[src/rtl/ir_fetch_if.sv]
// Signal bundle between ir_fetch_ctrl and its neighbours: host loader, decode
// stage and the IR memory. master = controller side, slave = environment side.
interface ir_fetch_if #(
  parameter int IR_WIDTH     = 16,
  parameter int IR_MEM_WIDTH = 4
);
  logic                    load_start;
  logic                    load_valid;
  logic [IR_WIDTH-1:0]     load_data;
  logic                    load_last;
  logic                    load_ready;
  logic                    run_start;
  logic                    halt_req;
  logic                    br_valid;
  logic [IR_MEM_WIDTH-1:0] br_target;
  logic                    inst_valid;
  logic [IR_WIDTH-1:0]     inst_data;
  logic [IR_MEM_WIDTH-1:0] inst_pc;
  logic                    inst_ready;
  logic [IR_MEM_WIDTH-1:0] ir_addr;
  logic [IR_WIDTH-1:0]     ir_wdata;
  logic                    ir_we;
  logic [IR_WIDTH-1:0]     ir_rdata;
  logic [IR_MEM_WIDTH:0]   prog_len;
  logic [2:0]              state;
  logic                    err;

  modport master (
    input  load_start, load_valid, load_data, load_last, run_start, halt_req,
           br_valid, br_target, inst_ready, ir_rdata,
    output load_ready, inst_valid, inst_data, inst_pc, ir_addr, ir_wdata, ir_we,
           prog_len, state, err
  );

  modport slave (
    output load_start, load_valid, load_data, load_last, run_start, halt_req,
           br_valid, br_target, inst_ready, ir_rdata,
    input  load_ready, inst_valid, inst_data, inst_pc, ir_addr, ir_wdata, ir_we,
           prog_len, state, err
  );
endinterface

[src/rtl/ir_fetch_ctrl.sv]
// Loads a host program into the IR memory, then fetches it word by word to decode.
// Define IR_FETCH_LEN_CHECK_EN to halt with a sticky err when the PC leaves the loaded program.
module ir_fetch_ctrl #(
  parameter int IR_WIDTH     = 16,
  parameter int IR_MEM_WIDTH = 4
) (
  input  logic       clk,
  input  logic       rst_n,
  ir_fetch_if.master bus
);
  localparam logic [IR_MEM_WIDTH:0] DEPTH = {1'b1, {IR_MEM_WIDTH{1'b0}}};

  typedef enum logic [2:0] {
    IDLE = 3'd0,
    LOAD = 3'd1,
    FA   = 3'd2,
    FW   = 3'd3,
    FO   = 3'd4,
    HALT = 3'd5
  } state_e;

  state_e                  state_q, state_d;
  logic [IR_MEM_WIDTH-1:0] pc_q, pc_d;
  logic [IR_MEM_WIDTH-1:0] ir_addr_q, ir_addr_d;
  logic [IR_MEM_WIDTH-1:0] inst_pc_q, inst_pc_d;
  logic [IR_MEM_WIDTH:0]   prog_len_q, prog_len_d;
  logic [IR_WIDTH-1:0]     ir_wdata_q, ir_wdata_d;
  logic [IR_WIDTH-1:0]     inst_data_q, inst_data_d;
  logic                    ir_we_q, ir_we_d;
  logic                    load_ready_q, load_ready_d;
  logic                    inst_valid_q, inst_valid_d;
  logic                    err_w;
  logic                    len_fault;

`ifdef IR_FETCH_LEN_CHECK_EN
  logic err_q, err_d;

  assign len_fault = ({1'b0, pc_q} >= prog_len_q);
  assign err_w     = err_q;

  always_comb begin
    err_d = err_q;
    if (state_d == LOAD) begin
      err_d = 1'b0;
    end else if (state_q == FA && state_d == HALT && !bus.halt_req) begin
      err_d = 1'b1;
    end
  end

  always_ff @(posedge clk or negedge rst_n) begin
    if (!rst_n) err_q <= 1'b0;
    else        err_q <= err_d;
  end
`else
  assign len_fault = 1'b0;
  assign err_w     = 1'b0;
`endif

  always_ff @(posedge clk or negedge rst_n) begin
    if (!rst_n) state_q <= IDLE;
    else        state_q <= state_d;
  end

  always_comb begin
    state_d = state_q;
    case (state_q)
      IDLE: begin
        if (bus.load_start)                              state_d = LOAD;
        else if (bus.run_start && prog_len_q != '0)      state_d = FA;
      end
      // Once full, load_ready is low, so a valid last word only closes the load.
      LOAD: if (bus.load_valid && bus.load_last)         state_d = IDLE;
      FA:   state_d = (bus.halt_req || len_fault) ? HALT : FW;
      FW:   state_d = bus.halt_req ? HALT : FO;
      FO: begin
        if (bus.halt_req)                                state_d = HALT;
        else if (bus.inst_ready)                         state_d = FA;
      end
      HALT: begin
        if (bus.load_start)                              state_d = LOAD;
        else if (bus.run_start && !bus.halt_req && !err_w) state_d = FA;
      end
      default:                                           state_d = IDLE;
    endcase
  end

  always_comb begin
    pc_d         = pc_q;
    prog_len_d   = prog_len_q;
    ir_addr_d    = ir_addr_q;
    ir_wdata_d   = ir_wdata_q;
    ir_we_d      = 1'b0;
    inst_data_d  = inst_data_q;
    inst_pc_d    = inst_pc_q;
    inst_valid_d = inst_valid_q;
    // prog_len doubles as the write pointer during a load.
    if (state_q != LOAD && state_d == LOAD) prog_len_d = '0;
    if (state_q == IDLE && state_d == FA)   pc_d = '0;
    case (state_q)
      LOAD: begin
        if (bus.load_valid && load_ready_q) begin
          ir_we_d    = 1'b1;
          ir_addr_d  = prog_len_q[IR_MEM_WIDTH-1:0];
          ir_wdata_d = bus.load_data;
          prog_len_d = prog_len_q + (IR_MEM_WIDTH+1)'(1);
        end
      end
      FW: begin
        if (state_d == FO) begin
          inst_data_d  = bus.ir_rdata;
          inst_pc_d    = pc_q;
          inst_valid_d = 1'b1;
        end
      end
      FO: begin
        if (state_d != FO) inst_valid_d = 1'b0;
        if (state_d == FA) pc_d = bus.br_valid ? bus.br_target : pc_q + IR_MEM_WIDTH'(1);
      end
      default: ;
    endcase
    // The read is launched on entry to FA so its data is ready at the end of FW.
    if (state_d == FA) ir_addr_d = pc_d;
    load_ready_d = (state_d == LOAD) && (prog_len_d < DEPTH);
  end

  always_ff @(posedge clk or negedge rst_n) begin
    if (!rst_n) begin
      pc_q         <= '0;
      prog_len_q   <= '0;
      ir_addr_q    <= '0;
      ir_wdata_q   <= '0;
      ir_we_q      <= 1'b0;
      inst_data_q  <= '0;
      inst_pc_q    <= '0;
      inst_valid_q <= 1'b0;
      load_ready_q <= 1'b0;
    end else begin
      pc_q         <= pc_d;
      prog_len_q   <= prog_len_d;
      ir_addr_q    <= ir_addr_d;
      ir_wdata_q   <= ir_wdata_d;
      ir_we_q      <= ir_we_d;
      inst_data_q  <= inst_data_d;
      inst_pc_q    <= inst_pc_d;
      inst_valid_q <= inst_valid_d;
      load_ready_q <= load_ready_d;
    end
  end

  assign bus.state      = state_q;
  assign bus.load_ready = load_ready_q;
  assign bus.inst_valid = inst_valid_q;
  assign bus.inst_data  = inst_data_q;
  assign bus.inst_pc    = inst_pc_q;
  assign bus.ir_addr    = ir_addr_q;
  assign bus.ir_wdata   = ir_wdata_q;
  assign bus.ir_we      = ir_we_q;
  assign bus.prog_len   = prog_len_q;
  assign bus.err        = err_w;
endmodule

[src/flat_wrapper.sv]
// flat-port wrapper written by rule: the top's interface ports become plain ports
module ir_fetch_ctrl_flat 
#(
  parameter int IR_WIDTH     = 16,
  parameter int IR_MEM_WIDTH = 4
)
  (clk, rst_n, bus_load_start, bus_load_valid, bus_load_data, bus_load_last, bus_run_start, bus_halt_req, bus_br_valid, bus_br_target, bus_inst_ready, bus_ir_rdata, bus_load_ready, bus_inst_valid, bus_inst_data, bus_inst_pc, bus_ir_addr, bus_ir_wdata, bus_ir_we, bus_prog_len, bus_state, bus_err);
  ir_fetch_if #(.IR_WIDTH(IR_WIDTH), .IR_MEM_WIDTH(IR_MEM_WIDTH)) bus_i ();
  input  logic clk;
  input  logic rst_n;
  input wire logic [$bits(bus_i.load_start)-1:0] bus_load_start;
  input wire logic [$bits(bus_i.load_valid)-1:0] bus_load_valid;
  input wire logic [$bits(bus_i.load_data)-1:0] bus_load_data;
  input wire logic [$bits(bus_i.load_last)-1:0] bus_load_last;
  input wire logic [$bits(bus_i.run_start)-1:0] bus_run_start;
  input wire logic [$bits(bus_i.halt_req)-1:0] bus_halt_req;
  input wire logic [$bits(bus_i.br_valid)-1:0] bus_br_valid;
  input wire logic [$bits(bus_i.br_target)-1:0] bus_br_target;
  input wire logic [$bits(bus_i.inst_ready)-1:0] bus_inst_ready;
  input wire logic [$bits(bus_i.ir_rdata)-1:0] bus_ir_rdata;
  output wire logic [$bits(bus_i.load_ready)-1:0] bus_load_ready;
  output wire logic [$bits(bus_i.inst_valid)-1:0] bus_inst_valid;
  output wire logic [$bits(bus_i.inst_data)-1:0] bus_inst_data;
  output wire logic [$bits(bus_i.inst_pc)-1:0] bus_inst_pc;
  output wire logic [$bits(bus_i.ir_addr)-1:0] bus_ir_addr;
  output wire logic [$bits(bus_i.ir_wdata)-1:0] bus_ir_wdata;
  output wire logic [$bits(bus_i.ir_we)-1:0] bus_ir_we;
  output wire logic [$bits(bus_i.prog_len)-1:0] bus_prog_len;
  output wire logic [$bits(bus_i.state)-1:0] bus_state;
  output wire logic [$bits(bus_i.err)-1:0] bus_err;
  assign bus_i.load_start = bus_load_start;
  assign bus_i.load_valid = bus_load_valid;
  assign bus_i.load_data = bus_load_data;
  assign bus_i.load_last = bus_load_last;
  assign bus_i.run_start = bus_run_start;
  assign bus_i.halt_req = bus_halt_req;
  assign bus_i.br_valid = bus_br_valid;
  assign bus_i.br_target = bus_br_target;
  assign bus_i.inst_ready = bus_inst_ready;
  assign bus_i.ir_rdata = bus_ir_rdata;
  assign bus_load_ready = bus_i.load_ready;
  assign bus_inst_valid = bus_i.inst_valid;
  assign bus_inst_data = bus_i.inst_data;
  assign bus_inst_pc = bus_i.inst_pc;
  assign bus_ir_addr = bus_i.ir_addr;
  assign bus_ir_wdata = bus_i.ir_wdata;
  assign bus_ir_we = bus_i.ir_we;
  assign bus_prog_len = bus_i.prog_len;
  assign bus_state = bus_i.state;
  assign bus_err = bus_i.err;
  ir_fetch_ctrl #(.IR_WIDTH(IR_WIDTH), .IR_MEM_WIDTH(IR_MEM_WIDTH)) u_core (.clk(clk), .rst_n(rst_n), .bus(bus_i));
endmodule
[config.mk]
export PLATFORM = ihp-sg13g2
export DESIGN_NAME = ir_fetch_ctrl_flat
export DESIGN_NICKNAME = d
export VERILOG_FILES = /design/src/rtl/ir_fetch_if.sv /design/src/rtl/ir_fetch_ctrl.sv /design/src/flat_wrapper.sv
export SDC_FILE = /design/constraint.sdc
export NUM_CORES = 1
export LEC_CHECK = 0
export BUFFER_PORTS_ARGS = -buffer_cell sg13g2_buf_2
export CAP_MARGIN = 30
export CORE_ASPECT_RATIO = 1.75
export CORE_UTILIZATION = 51
export DETAILED_ROUTE_END_ITERATION = 7
export GPL_ROUTABILITY_DRIVEN = 0
export PLACE_DENSITY_LB_ADDON = 0.08
export SETUP_SLACK_MARGIN = 0.3
export SLEW_MARGIN = 25
export SYNTH_ARGS = -nofsm -noshare
export SYNTH_HDL_FRONTEND = slang
export SYNTH_SLANG_ARGS = --single-unit
[constraint.sdc]
create_clock -name clk -period 1.7 [get_ports clk]
set_input_delay 0.085 -clock clk [delete_from_list [all_inputs] [get_ports clk]]
set_output_delay 0.085 -clock clk [all_outputs]
set_load 0.005 [all_outputs]
Yosys cells after proc, flatten, opt, wreduce, memory -nomap -nowiden
Index checks and enable logic that the tools add are counted.
Storage, ports and cells
  register bits: 55
  output and inout port bits: 52
  latch bits: 0
  memories kept: 0
  memory bits (writable): 0
  bits of input ports: 45
  bits in read-only memories: 0
Operators by class
  shift-type cells: 0
  equality and inequality tests: 12
  muxes and demuxes: 25
  magnitude comparators: 1
  $add $sub $neg: 2
  bitwise logic cells: 0
  reduce and logical (&&, ||, !) cells: 17
  div/mod/pow operators: 0
  multiply operators: 0
Operators by type and width (number)
  2-to-1 mux 4 bit: 7
  2-to-1 mux 3 bit: 8
  one-hot mux 3 bit (6 select lines): 1
  2-to-1 mux 5 bit: 3
  == test 3 x 2 -> 1 bit (second input constant): 3
  == test 3 bit (second input constant): 3
  logical AND 1 bit: 7
  == test 3 x 1 -> 1 bit (second input constant): 2
  AND reduction 2 bit: 3
  nonzero test 2 bit: 3
  adder 5 x 1 -> 5 bit (second input constant): 1
  < comparator 5 bit (second input constant): 1
  2-to-1 mux 1 bit: 5
  nonzero test 5 bit: 1
  adder 4 x 1 -> 4 bit (second input constant): 1
  != test 2 x 1 -> 1 bit (second input constant): 2
  logical NOT 3 bit: 1
  != test 3 x 1 -> 1 bit (second input constant): 1
  != test 3 bit (second input constant): 1
  AND reduction 3 bit: 1
  one-hot mux 1 bit (2 select lines): 1
  logical NOT 1 bit: 1

Longest topological paths before layout
Gate-level depths: netlist (run 1).
  depth in word-level cells: 12
  depth in mapped cells: 8
  depth with buffers taken out: 7

Least setup slack after synthesis (run 1)
Ideal clock, no wire load.
  path type: register -> register
  from: register u_core.prog_len_q[1] (netlist: u_core.bus.prog_len[1])
  to: register u_core.pc_q[0]
  data arrival time: 1.150 ns
  setup time: 0.122 ns
  period minus slack after synthesis: 1.272 ns
  setup slack: 0.428 ns
  stages on the path, launching flop included: 8
  data required time: 1.578 ns
  path buffers: 1
  path through: dfrbpq_1 > nor4_1 > nand2b_1 > a221oi_1 > nand2b_2 > or2_1 > buf_4 > mux2_1
Between the ends
  longest elaborated chain between the ends: 10
Ends and longest elaborated chain
  from (decl): line ir_fetch_ctrl.sv:26  | logic [IR_MEM_WIDTH:0] prog_len_q, prog_len_d;
  from (signal assigned): line ir_fetch_ctrl.sv:139  | prog_len_q <= prog_len_d;
  nonzero test 5 bit (*): line ir_fetch_ctrl.sv:69  | else if (bus.run_start && prog_len_q != '0) state_d = FA;
  logical AND 1 bit (*): line ir_fetch_ctrl.sv:69
  2-to-1 mux 3 bit (*): line ir_fetch_ctrl.sv:69
  2-to-1 mux 3 bit (*): line ir_fetch_ctrl.sv:68  | if (bus.load_start) state_d = LOAD;
  one-hot mux 3 bit (6 select lines) (*): line ir_fetch_ctrl.sv:66  | case (state_q)
  == test 3 x 2 -> 1 bit (*): line ir_fetch_ctrl.sv:98, ir_fetch_ctrl.sv:117
  logical AND 1 bit: line ir_fetch_ctrl.sv:98  | if (state_q == IDLE && state_d == FA) pc_d = '0;
  2-to-1 mux 4 bit: line ir_fetch_ctrl.sv:98
  2-to-1 mux 4 bit: line ir_fetch_ctrl.sv:117  | if (state_d == FA) pc_d = bus.br_valid ? bus.br_target : pc_q + IR_MEM_WIDTH'(1);
  2-to-1 mux 4 bit (*): line ir_fetch_ctrl.sv:99  | case (state_q)
  named net u_core.pc_d[0]: line ir_fetch_ctrl.sv:23  | logic [IR_MEM_WIDTH-1:0] pc_q, pc_d;
  to (signal assigned): line ir_fetch_ctrl.sv:138  | pc_q <= pc_d;
  to (decl): line ir_fetch_ctrl.sv:23
The timed path passes the listed nets; every way through them passes the cells marked *.
A chain may end at the register's enable or synchronous reset.

Worst setup path in the final report (run 1)
  from: register u_core.state_q[2] (netlist: u_core.bus.state[2])
  to: register u_core.pc_q[0]
Between the ends
  longest elaborated chain between the ends: 8
  elaborated cells on any way between the ends: 19
Ends and longest elaborated chain
  from (decl): line ir_fetch_ctrl.sv:22  | state_e state_q, state_d;
  from (signal assigned): line ir_fetch_ctrl.sv:61  | else state_q <= state_d;
  2-to-1 mux 3 bit (on tied branches): line ir_fetch_ctrl.sv:81, ir_fetch_ctrl.sv:69, ir_fetch_ctrl.sv:77
  2-to-1 mux 3 bit (on tied branches): line ir_fetch_ctrl.sv:80, ir_fetch_ctrl.sv:68, ir_fetch_ctrl.sv:76
  one-hot mux 3 bit (6 select lines): line ir_fetch_ctrl.sv:66
  == test 3 x 2 -> 1 bit: line ir_fetch_ctrl.sv:98, ir_fetch_ctrl.sv:117
  logical AND 1 bit: line ir_fetch_ctrl.sv:98
  2-to-1 mux 4 bit: line ir_fetch_ctrl.sv:98
  2-to-1 mux 4 bit: line ir_fetch_ctrl.sv:117
  2-to-1 mux 4 bit (*): line ir_fetch_ctrl.sv:99
  named net u_core.pc_d[0]: line ir_fetch_ctrl.sv:23
Marked as above.

==> impl_metrics.env, run 1 <==
export IMPL_outcome="complete, no violations"
export IMPL_whs_ns=0.0441
export IMPL_endpoint_kind="register"
export IMPL_ir_drop_v=0.00746
export IMPL_htreeDepth=3
export IMPL_clock_power_share_pct=10.2
export IMPL_diodes=0
export IMPL_slew_headroom_pct=91.0
export IMPL_grt_max_degree=9
export IMPL_cts_sinks=55
export IMPL_syn_inst=220
export IMPL_core_area_um2=8590
export IMPL_worstPathRequired_ns=1.81
export IMPL_antenna_found_initial=0
export IMPL_grt_ovfl_total=0
export IMPL_critPathMaxFanout=5
export IMPL_drc_errors=0
export IMPL_clkTransAtPathRegs_ns=0.05
export IMPL_drv_fanout=0
export IMPL_dpl_instance_area_um2=5530
export IMPL_p_leak_nw=212
export IMPL_switching_share_pct=22.7
export IMPL_synth_common_cells="55 x dfrbpq_1, 41 x mux2_1, 24 x nand2_1"
export IMPL_drt_iter0_drc=160
export IMPL_design_area_um2=5700
export IMPL_arrival_ns=1.40
export IMPL_placementRows=32
export IMPL_ys_seq_area_share_pct=58.8
export IMPL_ys_flop_type="dfrbpq_1"
export IMPL_synth_xor_area_share_pct=1.90
export IMPL_finalHoldViolCount=0
export IMPL_tightest_slew_ns=0.226
export IMPL_clock_latency_ns=0.23
export IMPL_grt_pass1_wl_um=13700
export IMPL_drv_slew=0
export IMPL_p_comb_share_pct=28.9
export IMPL_die_x_um=107
export IMPL_cts_buffers=9
export IMPL_setup_viol=0
export IMPL_synth_area_um2=4580
export IMPL_ctsHoldBuffers=0
export IMPL_crit_path_start_kind="register"
export IMPL_die_area_um2=17100
export IMPL_dp_cells=329
export IMPL_drv_cap=0
export IMPL_p_sw_mw=1.00
export IMPL_synth_compound_area_share_pct=6.13
export IMPL_fmax_mhz=775
export IMPL_drt_pre_antenna_iters=4
export IMPL_synth_comb_area_leader="multiplexers"
export IMPL_wire_per_inst_um=26.6
export IMPL_period_needed_ns=1.29
export IMPL_synth_warnings=1
export IMPL_finalSetupTns_ns=0
export IMPL_fin_crit_sh_pct=75.9
export IMPL_drive_gt1_share_pct=34.6
export IMPL_hpwl_um=7420
export IMPL_synthMuxAreaShare_pct=16.2
export IMPL_cts_root_buf="buf_4"
export IMPL_ctsLongestPathBuffers=2
export IMPL_synth_top_area_share_pct=58.8
export IMPL_viasPerCell=5.69
export IMPL_cts_tree="built"
export IMPL_nNetsFinal=387
export IMPL_power_mw=4.42
export IMPL_synth_area_leaders="dfrbpq_1 59%, mux2_1 16%, nand2_1 3.8%"
export IMPL_avgSynthCellArea_um2=20.8
export IMPL_taps=0
export IMPL_grt_usage_pct=7.30
export IMPL_ant_nets=0
export IMPL_ys_types=28
export IMPL_wl_um=9070
export IMPL_worst_setup_path_type="reg2reg"
export IMPL_p_seq_share_pct=61.0
export IMPL_io_pins=97
export IMPL_area_delta_synth_final_pct=24.3
export IMPL_vias=1941
export IMPL_rsz0062_at_grt="true"
export IMPL_start_util_pct=53.3
export IMPL_finClkSkew_ns=0.00641
export IMPL_hold_class="in2reg"
export IMPL_io_buffers=95
export IMPL_synth_area_leader_cell="dfrbpq_1"
export IMPL_synth_most_common_cell="dfrbpq_1"
export IMPL_fin_cells=341
export IMPL_p_int_mw=3.41
export IMPL_p_per_area_nw_per_um2=776
export IMPL_ys_seq_elements=55
export IMPL_grt_pass1_vias=1976
export IMPL_syn_nets=265
export IMPL_die_h_um=160
export IMPL_synthSimpleGateAreaFrac_pct=14.3
==> path summary, 6_finish.rpt <==
check	end	depth (start not counted)	slack (ns)	from
max in group asynchronous	u_core.bus.inst_data[1]	3	1.12	rst_n
min in group asynchronous	u_core.bus.prog_len[2]	1	0.10	rst_n
max	u_core.pc_q[0]	6	0.41	u_core.bus.state[2]
min reg2reg	u_core.bus.inst_valid	2	0.32	u_core.bus.inst_valid
min	u_core.bus.ir_wdata[7]	2	0.04	bus_load_data[7]
max reg2reg	u_core.pc_q[0]	6	0.41	u_core.bus.state[2]
==> worst max-delay path, cell delays in order (launching register included) <==
cell      delay (ns)
dfrbpq_1        0.22
buf_2           0.11
nor4_1          0.22
a221oi_1        0.16
nand2b_2        0.14
or2_1           0.17
mux2_1          0.15
==> power by group through the flow <==
| stage | Clock [mW] | Combinational [mW] | Sequential [mW] |
|---|---|---|---|
| finish | 0.449 | 1.28 | 2.69 |
| global route | 0.498 | 1.40 | 2.74 |
| CTS | 0.465 | 1.28 | 2.70 |
| detailed placement | 0 | 1.27 | 2.72 |
| global placement | 0 | 1.26 | 2.71 |
| floorplan | 0 | 0.655 | 2.71 |
==> flip-flops by register name (all words and copies together) (netlist names) <==
register / cells
u_core.bus.inst_data: 16
u_core.bus.inst_pc: 4
u_core.bus.inst_valid: 1
u_core.bus.ir_addr: 4
u_core.bus.ir_wdata: 16
u_core.bus.ir_we: 1
u_core.bus.load_ready: 1
u_core.bus.prog_len: 5
u_core.bus.state: 3
u_core.pc_q: 4
==> placed cells by master (no fill, tap or decap) <==
cell,n
nand2b_1,3
nand4_1,1
nor2_1,9
nor2_2,2
nor2b_2,2
a21oi_1,3
nand3_1,13
a22oi_1,2
a221oi_1,2
nor3_1,2
a21o_1,6
or2_1,3
buf_4,9
and3_1,1
dfrbpq_2,3
o21ai_1,14
nand2b_2,2
nor2b_1,5
buf_1,19
tielo,1
xnor2_1,4
nand2_1,24
buf_2,100
nor4_1,3
and2_1,6
xor2_1,2
mux2_1,41
dfrbpq_1,52
inv_1,7
==> layout make-up <==
class / count / area (µm²)
Clock buffer: 9 / 131
Clock inverter: 1 / 5.44
Fill cell: 437 / 2900
Inverter: 6 / 32.7
Multi-Input combinational cell: 150 / 1770
Sequential cell: 55 / 2700
Tie cell: 1 / 7.26
Timing Repair Buffer: 119 / 1050
==> through the flow <==
step	setup WS (ns)	util, %
after global routing	0.277	66.3
final	0.410	66.3
after CTS	0.339	65.9
after floorplan	0.428	-
after global placement	0.400	64.3
after detailed placement	0.349	64.3
==> what timing repair did <==
item | in CTS | in global routing
gates resized for setup | 0 | 8
setup buffers | 0 | 2
endpoints found under the setup margin | 0 | 42
==> metal layers <==
layer | GRT usage [%] | vias up | wire length, µm
Metal2 | 20.6 | 876 | 5530
Metal5 | 0 | - | 0
Metal4 | 0.0811 | 0 | 103
Metal1 | - | 1043 | -
Metal3 | 9.52 | 22 | 3430
==> cell families after synthesis <==
family                 after synthesis
AND/OR/NAND/NOR                     76
multiplexers                        41
XOR/XNOR                             6
flip-flops                          55
other                                1
AO/OA/AOI/OAI                       27
buffers and inverters               14
Power figures use the tool's default switching activity.
==> run 2: changes to the inputs <==
--- a/config.mk
+++ b/config.mk
@@ -5,10 +5,11 @@
 export SDC_FILE = /design/constraint.sdc
 export NUM_CORES = 1
 export LEC_CHECK = 0
+export ABC_AREA = 1
 export BUFFER_PORTS_ARGS = -buffer_cell sg13g2_buf_2
 export CAP_MARGIN = 30
 export CORE_ASPECT_RATIO = 1.75
-export CORE_UTILIZATION = 51
+export CORE_UTILIZATION = 45
 export DETAILED_ROUTE_END_ITERATION = 7
 export GPL_ROUTABILITY_DRIVEN = 0
 export PLACE_DENSITY_LB_ADDON = 0.08
==> constraint.sdc (replaced) <==
create_clock -name clk -period 1.15 [get_ports clk]
set_input_delay 0.0575 -clock clk [delete_from_list [all_inputs] [get_ports clk]]
set_output_delay 0.0575 -clock clk [all_outputs]
set_load 0.005 [all_outputs]
==> impl_metrics.env, run 2 <==
export IMPL_die_x_um=110
export IMPL_syn_nets=269
export IMPL_clkTransAtPathRegs_ns=0.05
export IMPL_p_seq_share_pct=55.6
export IMPL_slew_headroom_pct=90.7
export IMPL_die_area_um2=18300
export IMPL_violations="setup timing"
export IMPL_antenna_found_initial=0
export IMPL_wl_um=10200
export IMPL_p_sw_mw=1.69
export IMPL_p_per_area_nw_per_um2=1060
export IMPL_ys_seq_elements=55
export IMPL_dp_slack_ns=-0.110
export IMPL_core_area_um2=9560
export IMPL_die_h_um=166
export IMPL_hold_class="in2reg"
export IMPL_rsz0062_at_grt="true"
export IMPL_cp_cell_sequence="buf_2 -> nor3_2 -> o21ai_1 -> nand4_1 -> inv_2 -> nand3_1 -> buf_4 -> nand2_2 -> nand3_1 -> nand2_1 -> nand2_1"
export IMPL_taps=0
export IMPL_drv_fanout=0
export IMPL_switching_share_pct=23.2
export IMPL_ant_nets=0
export IMPL_drv_cap=0
export IMPL_syn_inst=224
export IMPL_critPathBufInv=3
export IMPL_fin_crit_sh_pct=108
export IMPL_critPathSlowestCell="dfrbpq_2"
export IMPL_synth_common_cells="55 x dfrbpq_1, 37 x nand2_1, 35 x mux2_1"
export IMPL_synth_area_leader_cell="dfrbpq_1"
export IMPL_mostFrequentLayoutCells="109 x buf_2, 50 x buf_1, 50 x dfrbpq_1"
export IMPL_power_mw=7.26
export IMPL_fmax_mhz=803
export IMPL_cts_root_buf="buf_4"
export IMPL_area_delta_synth_final_pct=54.1
export IMPL_clock_power_share_pct=10.3
export IMPL_clock_latency_ns=0.23
export IMPL_tightest_slew_ns=0.232
export IMPL_p_leak_nw=230
export IMPL_placementRows=34
export IMPL_setup_slack_ns=-0.0955
export IMPL_ctsLongestPathBuffers=2
export IMPL_viasPerCell=5.25
export IMPL_synth_warnings=1
export IMPL_avgSynthCellArea_um2=19.8
export IMPL_finalHoldViolCount=0
export IMPL_setup_viol=12
export IMPL_max_stage_delay_ns=0.24
export IMPL_outcome="finished with violations"
export IMPL_drt_pre_antenna_iters=4
export IMPL_cts_buffers=9
export IMPL_vias=2230
export IMPL_start_util_pct=46.3
export IMPL_reg2reg_from="u_core.bus.state[0]"
export IMPL_worst_setup_path_type="reg2reg"
export IMPL_ys_flop_type="dfrbpq_1"
export IMPL_synth_area_leaders="dfrbpq_1 61%, mux2_1 14%, nand2_1 6.1%"
export IMPL_final_common_cell="buf_2"
export IMPL_crit_path_start_kind="register"
export IMPL_ys_seq_area_share_pct=60.8
export IMPL_endpoint_kind="register"
export IMPL_diodes=0
export IMPL_arrival_ns=1.37
export IMPL_drive_gt1_share_pct=40.7
export IMPL_wire_per_inst_um=23.9
export IMPL_drt_iter0_drc=68
export IMPL_grt_usage_pct=7.65
export IMPL_grt_max_degree=9
export IMPL_io_pins=97
export IMPL_io_buffers=95
export IMPL_dp_cells=363
export IMPL_worstPathRequired_ns=1.27
export IMPL_critPathMaxFanout=6
export IMPL_worst_hold_startpoint="bus_ir_rdata[12]"
export IMPL_cts_tree="built"
export IMPL_nNetsFinal=465
export IMPL_synth_top_area_share_pct=60.8
export IMPL_drc_errors=0
export IMPL_synth_most_common_cell="dfrbpq_1"
export IMPL_hpwl_um=7540
export IMPL_startpoint="u_core.bus.state[0]"
export IMPL_grt_ovfl_total=0
export IMPL_ir_drop_v=0.00807
export IMPL_period_needed_ns=1.25
export IMPL_drv_slew=0
export IMPL_utilization_pct=71.4
export IMPL_finClkSkew_ns=0.00318
export IMPL_p_comb_share_pct=34.2
export IMPL_fin_cells=425
export IMPL_ys_types=23
export IMPL_cts_sinks=55
export IMPL_path_delay_family="simple AND/OR/NAND/NOR gates"
export IMPL_synth_area_um2=4430
export IMPL_grt_pass1_wl_um=15200
export IMPL_htreeDepth=3
export IMPL_grt_pass1_vias=2241
export IMPL_p_int_mw=5.57
## run 2: worst paths after layout
path / endpoint / slack (ns) / cells after the start
worst max-delay path: u_core.bus.ir_addr[2] / -0.1 / 11
min in group asynchronous: u_core.bus.prog_len[0] / 0.06 / 1
worst max register to register: u_core.bus.ir_addr[2] / -0.1 / 11
max in group asynchronous: u_core.bus.inst_data[10] / 0.70 / 3
worst min register to register: u_core.bus.inst_pc[2] / 0.30 / 2
worst min-delay path: u_core.bus.inst_data[12] / 0.02 / 2
## run 2: what timing repair did
| action | in CTS | in global routing |
|---|---|---|
| endpoints found under the setup margin | 55 | 55 |
| resized for setup | 54 | 9 |
| pin swaps | 10 | 11 |
| cloned | 0 | 0 |
| setup buffers | 17 | 6 |
| hold buffers | 6 | 17 |
| hold endpoints to repair | 6 | 17 |
## run 2: through the flow
stage	TNS [ns]	area [µm²]	hold slack [ns]
floorplan	0	4470	0.155
global placement	-0.559	5660	0.246
detailed placement	-0.765	5660	0.247
CTS	-0.508	6480	0.000407
global route	-2.06	6830	0.00189
finish	-0.752	6830	0.0195
## run 2: routing by layer
| metal | GRT usage, % | routed length (µm) | up-vias |
|---|---|---|---|
| Metal4 | 0.442 | 393 | 0 |
| Metal3 | 9.88 | 3760 | 63 |
| Metal1 | - | - | 1195 |
| Metal2 | 21.9 | 6020 | 972 |
| Metal5 | 0 | 0 | - |
## run 2: area by class of cell
type	count	area (µm²)
Fill cell	438	2740
Sequential cell	55	2700
Timing Repair Buffer	190	2140
Multi-Input combinational cell	144	1670
Clock buffer	15	174
Inverter	19	131
Tie cell	1	7.26
Clock inverter	1	5.44
## run 2: power groups by stage
stage	combinational (mW)	clock [mW]	sequential (mW)
5_1_grt	2.71	0.844	4.10
6_report	2.48	0.745	4.03
2_1_floorplan	0.918	0	4.06
4_1_cts	2.38	0.775	4.04
3_5_place_dp	1.99	0	4.07
3_3_place_gp	1.98	0	4.06
## run 2: kinds of logic after synthesis
logic type             share of synthesized area, %
flip-flops                                     60.8
XOR/XNOR                                      0.655
buffers and inverters                          3.52
AO/OA/AOI/OAI                                  4.79
other                                         0.164
multiplexers                                   14.3
AND/OR/NAND/NOR                                15.7
## run 2: worst reg2reg max path: stages (launching register included)
cell and delay (ns):
dfrbpq_2 0.24, buf_2 0.10, nor3_2 0.05, o21ai_1 0.11
nand4_1 0.16, inv_2 0.07, nand3_1 0.10, buf_4 0.11
nand2_2 0.05, nand3_1 0.08, nand2_1 0.04, nand2_1 0.04
==> run 3: changes to the inputs <==
--- a/config.mk
+++ b/config.mk
@@ -5,11 +5,11 @@
 export SDC_FILE = /design/constraint.sdc
 export NUM_CORES = 1
 export LEC_CHECK = 0
-export ABC_AREA = 1
+export ABC_AREA = 0
 export BUFFER_PORTS_ARGS = -buffer_cell sg13g2_buf_2
 export CAP_MARGIN = 30
 export CORE_ASPECT_RATIO = 1.75
-export CORE_UTILIZATION = 45
+export CORE_UTILIZATION = 46
 export DETAILED_ROUTE_END_ITERATION = 7
 export GPL_ROUTABILITY_DRIVEN = 0
 export PLACE_DENSITY_LB_ADDON = 0.08
==> impl_metrics.env, run 3 (same netlist as run 1, synthesis figures left out) <==
export IMPL_outcome="finished with violations"
export IMPL_violations="setup timing"
export IMPL_min_path_cells=2
export IMPL_drt_pre_antenna_iters=4
export IMPL_period_needed_ns=1.18
export IMPL_drt_iter0_drc=137
export IMPL_grt_ovfl_total=0
export IMPL_worstPathRequired_ns=1.26
export IMPL_antenna_found_initial=0
export IMPL_max_stage_delay_ns=0.19
export IMPL_crit_path_start_kind="register"
export IMPL_drv_cap=0
export IMPL_cp_cell_sequence="nor4_2 -> nand2b_1 -> a221oi_1 -> nand2b_2 -> buf_2 -> buf_8 -> a21o_1 -> nand3_1"
export IMPL_path_delay_family="simple AND/OR/NAND/NOR gates"
export IMPL_diodes=0
export IMPL_clkTransAtPathRegs_ns=0.05
export IMPL_cts_sinks=55
export IMPL_cts_tree="built"
export IMPL_finClkSkew_ns=0.00346
export IMPL_grt_busiest_layer="Metal2"
export IMPL_metal3_usage_pct=9.75
export IMPL_drc_errors=0
export IMPL_slew_headroom_pct=91.6
export IMPL_die_x_um=110
export IMPL_hpwl_um=7600
export IMPL_r2r_setup_slack_ns=-0.03
export IMPL_grt_usage_pct=7.44
export IMPL_cts_root_buf="buf_4"
export IMPL_area_delta_synth_final_pct=46.6
export IMPL_clock_latency_ns=0.23
export IMPL_use_metal4_pct=0
export IMPL_dp_slack_ns=-0.0452
export IMPL_wl_um=10300
export IMPL_hold_class="in2reg"
export IMPL_arrival_ns=1.29
export IMPL_critPathMaxFanout=8
export IMPL_dpl_instance_area_um2=5730
export IMPL_taps=0
export IMPL_core_area_um2=9620
export IMPL_htreeDepth=3
export IMPL_mostFrequentLayoutCells="107 x buf_2, 50 x dfrbpq_1, 41 x mux2_1"
export IMPL_setup_slack_ns=-0.0256
export IMPL_finalHoldViolCount=0
export IMPL_fin_crit_sh_pct=102
export IMPL_ant_nets=0
export IMPL_p_leak_nw=235
export IMPL_rsz0062_at_grt="true"
export IMPL_grt_pass1_vias=2142
export IMPL_ctsLongestPathBuffers=2
export IMPL_drv_slew=0
export IMPL_die_h_um=167
export IMPL_p_per_area_nw_per_um2=1050
export IMPL_grt_max_degree=9
export IMPL_viasPerCell=5.28
export IMPL_setup_viol=7
export IMPL_fmax_mhz=851
export IMPL_wire_per_inst_um=25.7
export IMPL_worst_setup_path_type="reg2reg"
export IMPL_cts_buffers=9
export IMPL_design_area_um2=6720
export IMPL_endpoint_kind="register"
export IMPL_grt_use_metal2_pct=21.5
export IMPL_cp_num_cells=8
export IMPL_placementRows=34
export IMPL_start_util_pct=47.6
export IMPL_grt_pass1_wl_um=14900
export IMPL_critPathSlowestCell="dfrbpq_2"
export IMPL_ir_drop_v=0.0115
export IMPL_rr_worst_depth=8
export IMPL_nNetsFinal=440
export IMPL_tightest_slew_ns=0.211
export IMPL_power_mw=7.08
export IMPL_critPathBufInv=2
export IMPL_die_area_um2=18500
export IMPL_drv_fanout=0
export IMPL_drive_gt1_share_pct=39.3
export IMPL_io_buffers=95
export IMPL_final_common_cell="buf_2"
export IMPL_vias=2112
export IMPL_io_pins=97
## run 3: final timing paths
kind / endpoint / start
setup reg to reg: u_core.bus.ir_addr[1] / u_core.bus.prog_len[1]
min in group asynchronous: u_core.bus.ir_we / rst_n
setup / recovery: u_core.bus.ir_addr[1] / u_core.bus.prog_len[1]
hold reg to reg: u_core.bus.ir_wdata[12] / u_core.bus.ir_wdata[12]
hold / removal: u_core.bus.ir_wdata[4] / bus_load_data[4]
max in group asynchronous: u_core.bus.inst_valid / rst_n
## run 3: layer usage
layer	part of all wire (%)	vias up	wire length (µm)
Metal5	0	-	0
Metal4	1.7	0	177
Metal3	35	30	3630
Metal2	63	920	6490
Metal1	-	1162	-
## run 3: timing repair
| item | 4_1_cts | 5_1_grt |
|---|---|---|
| hold endpoints to repair | 5 | 19 |
| gates resized for setup | 26 | 14 |
| setup endpoints to repair | 55 | 56 |
| hold buffers | 5 | 19 |
| pin swaps | 9 | 8 |
| setup buffers | 13 | 2 |
## run 3: through the flow
step / hold WS [ns] / setup TNS, ns / utilization, % / instances
2_1_floorplan: 0.155 / -0.321 / - / 220
3_3_place_gp: 0.245 / 0 / 59.6 / 345
3_5_place_dp: 0.247 / -0.238 / 59.6 / 345
4_1_cts: 0.00141 / -0.0167 / 65.4 / 379
5_1_grt: 0.0000508 / -1.19 / 69.8 / 400
6_report: 0.0199 / -0.0833 / 69.8 / 400
## run 3: area by class of cell
cell class                 instances  area (µm²)
fill                             467        2910
clock inverter                     1        5.44
tie                                1        7.26
sequential                        55        2700
multi-input combinational        150        1850
clock buffer                      15         174
inverter                           6        50.8
timing repair buffer             172        1930
## run 3: where the power goes
group	switching, mW	total, mW	internal [mW]
Combinational	0.926	2.31	1.38
Clock	0.400	0.750	0.350
Sequential	0.331	4.02	3.69
Total	1.66	7.08	5.42
